[src/rtl/result_acc_pkg.sv]
// rtl/result_acc_pkg.sv - shared types and constants for the result window accumulator
//
// Purpose: holds the two-state FSM enumeration and the sum/counter widths
//          used by result_window_acc and its max-tracking sub-module.
// Ports:   none (package).
package result_acc_pkg;

  localparam int SUM_W = 8;
  localparam int CNT_W = 5;

  typedef enum logic {
    ACCUM = 1'b0,
    DONE  = 1'b1
  } state_t;

endpackage

[src/rtl/result_acc_max.sv]
// rtl/result_acc_max.sv - running unsigned maximum of accepted window samples
//
// Purpose: keeps the largest sample loaded since the last clear.
// Ports:
//   clk    - clock, rising edge
//   reset  - synchronous active-high reset, zeroes the maximum
//   clr    - synchronous clear of the maximum (window abort or completion)
//   load   - sample on data is accepted this cycle
//   data   - unsigned sample
//   max_o  - current maximum
module result_acc_max #(
  parameter int DW = 4
) (
  input  logic          clk,
  input  logic          reset,
  input  logic          clr,
  input  logic          load,
  input  logic [DW-1:0] data,
  output logic [DW-1:0] max_o
);

  logic [DW-1:0] max_q;
  logic [DW-1:0] max_d;

  // clr beats load so a sample arriving with an abort never leaks into the next window
  always_comb begin
    max_d = max_q;
    if (clr) begin
      max_d = '0;
    end else if (load && (data > max_q)) begin
      max_d = data;
    end
  end

  always_ff @(posedge clk) begin
    if (reset) begin
      max_q <= '0;
    end else begin
      max_q <= max_d;
    end
  end

  assign max_o = max_q;

endmodule

[src/rtl/result_window_acc.sv]
// rtl/result_window_acc.sv - accumulates WINDOW result samples into a sum (and optional max)
//
// Purpose: sums WINDOW accepted unsigned samples, then presents the result with
//          a valid/ready handshake; holds it stable until taken.
// Build option: RESULT_ACC_MAX_EN - when defined, out_max tracks the largest
//               accepted sample; when undefined, out_max is tied to zero.
// Ports:
//   clk       - clock, rising edge
//   reset     - synchronous active-high reset (highest priority)
//   in_valid  - input sample present
//   in_data   - unsigned input sample (DW bits)
//   in_ready  - block accepts a sample this cycle (high while accumulating)
//   clear     - synchronous abort of the current window / pending result
//   out_valid - completed window result available
//   out_ready - downstream takes the result
//   out_sum   - sum of the window's samples
//   out_max   - maximum of the window's samples (or zero, see build option)
module result_window_acc
  import result_acc_pkg::*;
#(
  parameter int WINDOW = 4,
  parameter int DW     = 4
) (
  input  logic             clk,
  input  logic             reset,
  input  logic             in_valid,
  input  logic [DW-1:0]    in_data,
  output logic             in_ready,
  input  logic             clear,
  output logic             out_valid,
  input  logic             out_ready,
  output logic [SUM_W-1:0] out_sum,
  output logic [DW-1:0]    out_max
);

  state_t            state_q, state_d;
  logic [SUM_W-1:0]  sum_q, sum_d;
  logic [CNT_W-1:0]  cnt_q, cnt_d;

  logic accept;
  logic out_fire;
  logic win_clr;

  assign accept   = in_valid & in_ready;
  assign out_fire = out_valid & out_ready;
  // A completed handshake and an abort both restart the window from zero.
  assign win_clr  = clear | out_fire;

  // State register
  always_ff @(posedge clk) begin
    if (reset) begin
      state_q <= ACCUM;
    end else begin
      state_q <= state_d;
    end
  end

  // Datapath registers
  always_ff @(posedge clk) begin
    if (reset) begin
      sum_q <= '0;
      cnt_q <= '0;
    end else begin
      sum_q <= sum_d;
      cnt_q <= cnt_d;
    end
  end

  // Next-state and datapath update; clear wins over a same-cycle sample
  always_comb begin
    state_d = state_q;
    sum_d   = sum_q;
    cnt_d   = cnt_q;
    if (win_clr) begin
      state_d = ACCUM;
      sum_d   = '0;
      cnt_d   = '0;
    end else if (accept) begin
      sum_d = sum_q + SUM_W'(in_data);
      cnt_d = cnt_q + CNT_W'(1);
      if (cnt_d == CNT_W'(WINDOW)) begin
        state_d = DONE;
      end
    end
  end

  // Outputs decoded from state
  always_comb begin
    in_ready  = 1'b0;
    out_valid = 1'b0;
    case (state_q)
      ACCUM:   in_ready  = 1'b1;
      DONE:    out_valid = 1'b1;
      default: in_ready  = 1'b0;
    endcase
  end

  assign out_sum = sum_q;

`ifdef RESULT_ACC_MAX_EN
  result_acc_max #(
    .DW(DW)
  ) u_max (
    .clk   (clk),
    .reset (reset),
    .clr   (win_clr),
    .load  (accept),
    .data  (in_data),
    .max_o (out_max)
  );
`else
  assign out_max = '0;
`endif

endmodule

[config.mk]
export PLATFORM = asap7
export DESIGN_NAME = result_window_acc
export DESIGN_NICKNAME = d
export VERILOG_FILES = /design/src/rtl/result_acc_pkg.sv /design/src/rtl/result_acc_max.sv /design/src/rtl/result_window_acc.sv
export SDC_FILE = /design/constraint.sdc
export NUM_CORES = 1
export LEC_CHECK = 0
export BUFFER_PORTS_ARGS = -buffer_cell BUFx2_ASAP7_75t_R
export CORE_UTILIZATION = 43
export CORNER = TC
export DETAILED_ROUTE_END_ITERATION = 7
export HOLD_SLACK_MARGIN = 15.0
export PLACE_DENSITY = 0.68
export SKIP_CTS_REPAIR_TIMING = 1
export SYNTH_ARGS = -nofsm -noshare
export SYNTH_HDL_FRONTEND = slang
export SYNTH_HIERARCHICAL = 1
export SYNTH_MINIMUM_KEEP_SIZE = 0
export SYNTH_SLANG_ARGS = --single-unit
[constraint.sdc]
# times in ps, capacitances in fF
create_clock -name clk -period 320 [get_ports clk]
set_input_delay 32 -clock clk [delete_from_list [all_inputs] [get_ports clk]]
set_output_delay 32 -clock clk [all_outputs]
set_load 1 [all_outputs]
==> impl_metrics.env <==
export IMPL_drt_pass1_iterations=2
export IMPL_run_status="completed"
export IMPL_die_w_um=7.224
export IMPL_hold_class="in2reg"
export IMPL_h_tree_depth=1
export IMPL_final_cell_area_um2=14.35
export IMPL_nFillCells=158
export IMPL_synth_ff_type="DFFHQNx1"
export IMPL_yosys_warnings=32
export IMPL_p_per_area_nw_per_um2=7152
export IMPL_dieArea_um2=52.19
export IMPL_p_int_w=0.00007516
export IMPL_wl_um=195
export IMPL_clkSinkCount=14
export IMPL_fmax_ghz=3.934
export IMPL_reg2reg_from="out_sum[0]$_SDFFE_PP0P_"
export IMPL_p_sw_w=0.00002743
export IMPL_cts_path_max_buffers=2
export IMPL_reg2reg_depth=7
export IMPL_synth_area_leaders="DFFHQNx1 35%, AND3x1 6.0%, NAND2x1 5.2%"
export IMPL_synth_distinct_cells=27
export IMPL_synth_seq_cells=14
export IMPL_via_per_inst=5.643
export IMPL_finalHoldViolCount=0
export IMPL_synth_comb_area_leader="simple AND/OR/NAND/NOR gates"
export IMPL_cts_buffers=3
export IMPL_fin_nets=127
export IMPL_area_growth_pct=22.23
export IMPL_critPathMaxFanout=4
export IMPL_fin_crit_sh_pct=79.43
export IMPL_numPortBuffers=18
export IMPL_clock_latency_ps=43
export IMPL_cp_end_kind="flop"
export IMPL_crit_start="out_sum[0]$_SDFFE_PP0P_"
export IMPL_antenna_cells=0
export IMPL_synth_area_um2=11.74
export IMPL_layout_drive_gt1_share_pct=41.38
export IMPL_worst_pin_slew_ps=61.50
export IMPL_tns_ps=0
export IMPL_drtIter0Drc=10
export IMPL_yosysTopAreaCellShare_pct=34.78
export IMPL_syn_inst=95
export IMPL_place_congestion=0.4854
export IMPL_seq_area_frac_synth_pct=34.78
export IMPL_grt_pass1_wl_um=337
export IMPL_num_rows=19
export IMPL_clkPwrFrac_pct=32.3
export IMPL_post_route_min_period_ps=254.2
export IMPL_crit_reg2reg_capture="out_sum[5]$_SDFFE_PP0P_"
export IMPL_clk_pin_slew_worst_paths_ps=27
export IMPL_yosysTopAreaCell="DFFHQNx1"
export IMPL_ir_drop_uv=3113
export IMPL_cts_root_buf="BUFx2"
export IMPL_synth_common_cells="14 x DFFHQNx1, 11 x INVx1, 8 x AND3x1, 7 x NAND2x1"
export IMPL_yosys_area_share_adder_pct=2.857
export IMPL_yosysMostFrequentCell="DFFHQNx1"
export IMPL_min_from="in_data[0]"
export IMPL_worstPathRequired_ps=352
export IMPL_synth_compound_area_share_pct=17.39
export IMPL_combPwrFrac_pct=14.9
export IMPL_drv_slew=0
export IMPL_static_leakage_power_nw=12.53
export IMPL_placed_cell_area_um2=14.01
export IMPL_drcViolationCount=0
export IMPL_relSlewSlack_pct=80.78
export IMPL_wl_per_cell_um=1.266
export IMPL_switching_share_pct=26.73
export IMPL_rsz0062_at_grt="false"
export IMPL_rrSetupSlack_ps=66
export IMPL_track_usage_pct=4.890
export IMPL_p_seq_share_pct=52.8
export IMPL_initial_core_util_pct=44.13
export IMPL_grt_overflow_total=0
export IMPL_synth_async_reset_ratio_pct=0
export IMPL_grt_start_max_net_pins=15
export IMPL_finalClockSkew_ps=3.037
export IMPL_yosys_area_share_simple_pct=28.94
export IMPL_grt_pass1_vias=820
export IMPL_start_kind="flop"
export IMPL_cp_arrival_ps=287
export IMPL_ios=23
export IMPL_cts_tree="done"
export IMPL_core_area_um2=26.59
export IMPL_syn_area_per_cell_um2=0.1235
export IMPL_via_count=869
export IMPL_die_h_um=7.224
export IMPL_synth_xor_area_share_pct=6.832
export IMPL_max_cap_violations=0
export IMPL_dp_hpwl_um=156.2
export IMPL_crit_end="out_sum[5]$_SDFFE_PP0P_"
export IMPL_antenna_left=0
export IMPL_finalSetupViolations=0
export IMPL_critical_path_class="reg2reg"
-- through the flow --
| stage | utilization, % | worst slack [ps] | power [W] | hold slack [ps] | instances |
|---|---|---|---|---|---|
| finish | 53.95 | 65.84 | 0.0001026 | 27.17 | 154 |
| global route | 53.95 | 55.80 | 0.0001052 | 26.48 | 154 |
| CTS | 53.95 | 64.38 | 0.0001025 | 26.23 | 154 |
| detailed placement | 52.69 | 66.42 | 0.00007164 | 68.52 | 150 |
| global placement | 52.69 | 69.16 | 0.00007152 | 68.18 | 150 |
| floorplan | - | 72.34 | 0.00006774 | 51.76 | 98 |
-- cell families (layout without fill, tap and decap cells) --
| group | after synthesis | count (layout) |
|---|---|---|
| flops | 14 | 14 |
| fa+ha+maj | 2 | 2 |
| other cells | 1 | 4 |
| xor+xnor | 5 | 5 |
| buf+inv | 19 | 37 |
| compound gates | 17 | 17 |
| simple gates | 37 | 37 |
-- power by group through the flow --
| stage | Combinational, W | Clock [W] | Sequential (W) |
|---|---|---|---|
| after floorplan | 0.0000115 | 0 | 0.0000562 |
| after global placement | 0.0000152 | 0 | 0.0000564 |
| after detailed placement | 0.0000153 | 0 | 0.0000564 |
| after CTS | 0.0000153 | 0.0000331 | 0.0000541 |
| after global routing | 0.0000161 | 0.0000349 | 0.0000542 |
| final | 0.0000153 | 0.0000331 | 0.0000542 |
-- metal layers --
| layer | wire length [um] | track usage [%] | vias up |
|---|---|---|---|
| M4 | 26 | 2.924 | 12 |
| M1 | - | - | 351 |
| M6 | 0 | 0 | 0 |
| M2 | 77 | 11.42 | 451 |
| M7 | 0 | 0 | - |
| M3 | 80 | 8.318 | 55 |
| M5 | 11 | 1.661 | 0 |
-- worst max-delay path, stage by stage, from the launching register on --
cell	delay, ps
DFFHQNx1	64
INVx3	12
AND2x2	23
FAx1	31
MAJx2	36
AOI211x1	24
XNOR2x2	34
AND2x2	19
-- worst min-delay path by stage --
stage,slack [ps],endpoint,cells after the start
2_1_floorplan,52,cnt_q[1]$_SDFFE_PP0P_,2
3_3_place_gp,68,cnt_q[1]$_SDFFE_PP0P_,2
3_5_place_dp,69,cnt_q[1]$_SDFFE_PP0P_,2
4_1_cts,26,out_sum[0]$_SDFFE_PP0P_,3
5_1_grt,26,out_sum[0]$_SDFFE_PP0P_,3
6_report,27,out_sum[0]$_SDFFE_PP0P_,3
-- layout by cell type, fill, tap and decap left out --
master,netlist,layout
OR2x2,4,4
AO211x2,1,1
INVx1,11,11
TIELOx1,1,4
AND4x1,3,3
INVx2,2,2
AND3x1,8,8
AOI211x1,2,2
INVx3,1,1
NAND2x2,1,1
AND2x2,6,6
BUFx2,5,21
AO221x1,1,1
DFFHQNx1,14,14
AO21x1,6,6
MAJx2,1,1
XOR2x2,2,2
BUFx4f,0,1
OR4x1,2,2
NAND2x1,7,7
XNOR2x2,3,3
OR3x1,5,5
OA211x2,2,2
OAI21x1,1,1
OA21x2,2,2
FAx1,1,1
AOI21x1,2,2
BUFx3,0,1
AND5x1,1,1
-- state kept, by name, summed over array words and instances (netlist names) --
name     cells
out_sum      8
state_q      1
cnt_q        5
-- cell type report --
| type | count | area [um2] | area share, % |
|---|---|---|---|
| flip-flops and latches | 14 | 4.082 | 28.46 |
| multi-input cells | 61 | 6.576 | 45.83 |
| clock buffers | 4 | 0.3353 | 2.337 |
| repair buffers | 19 | 1.400 | 9.756 |
| inverters | 14 | 0.6707 | 4.675 |
| tie cells | 4 | 0.1750 | 1.220 |
| well taps | 38 | 1.108 | 7.724 |
Note: power is estimated with default switching activity, not from simulation.
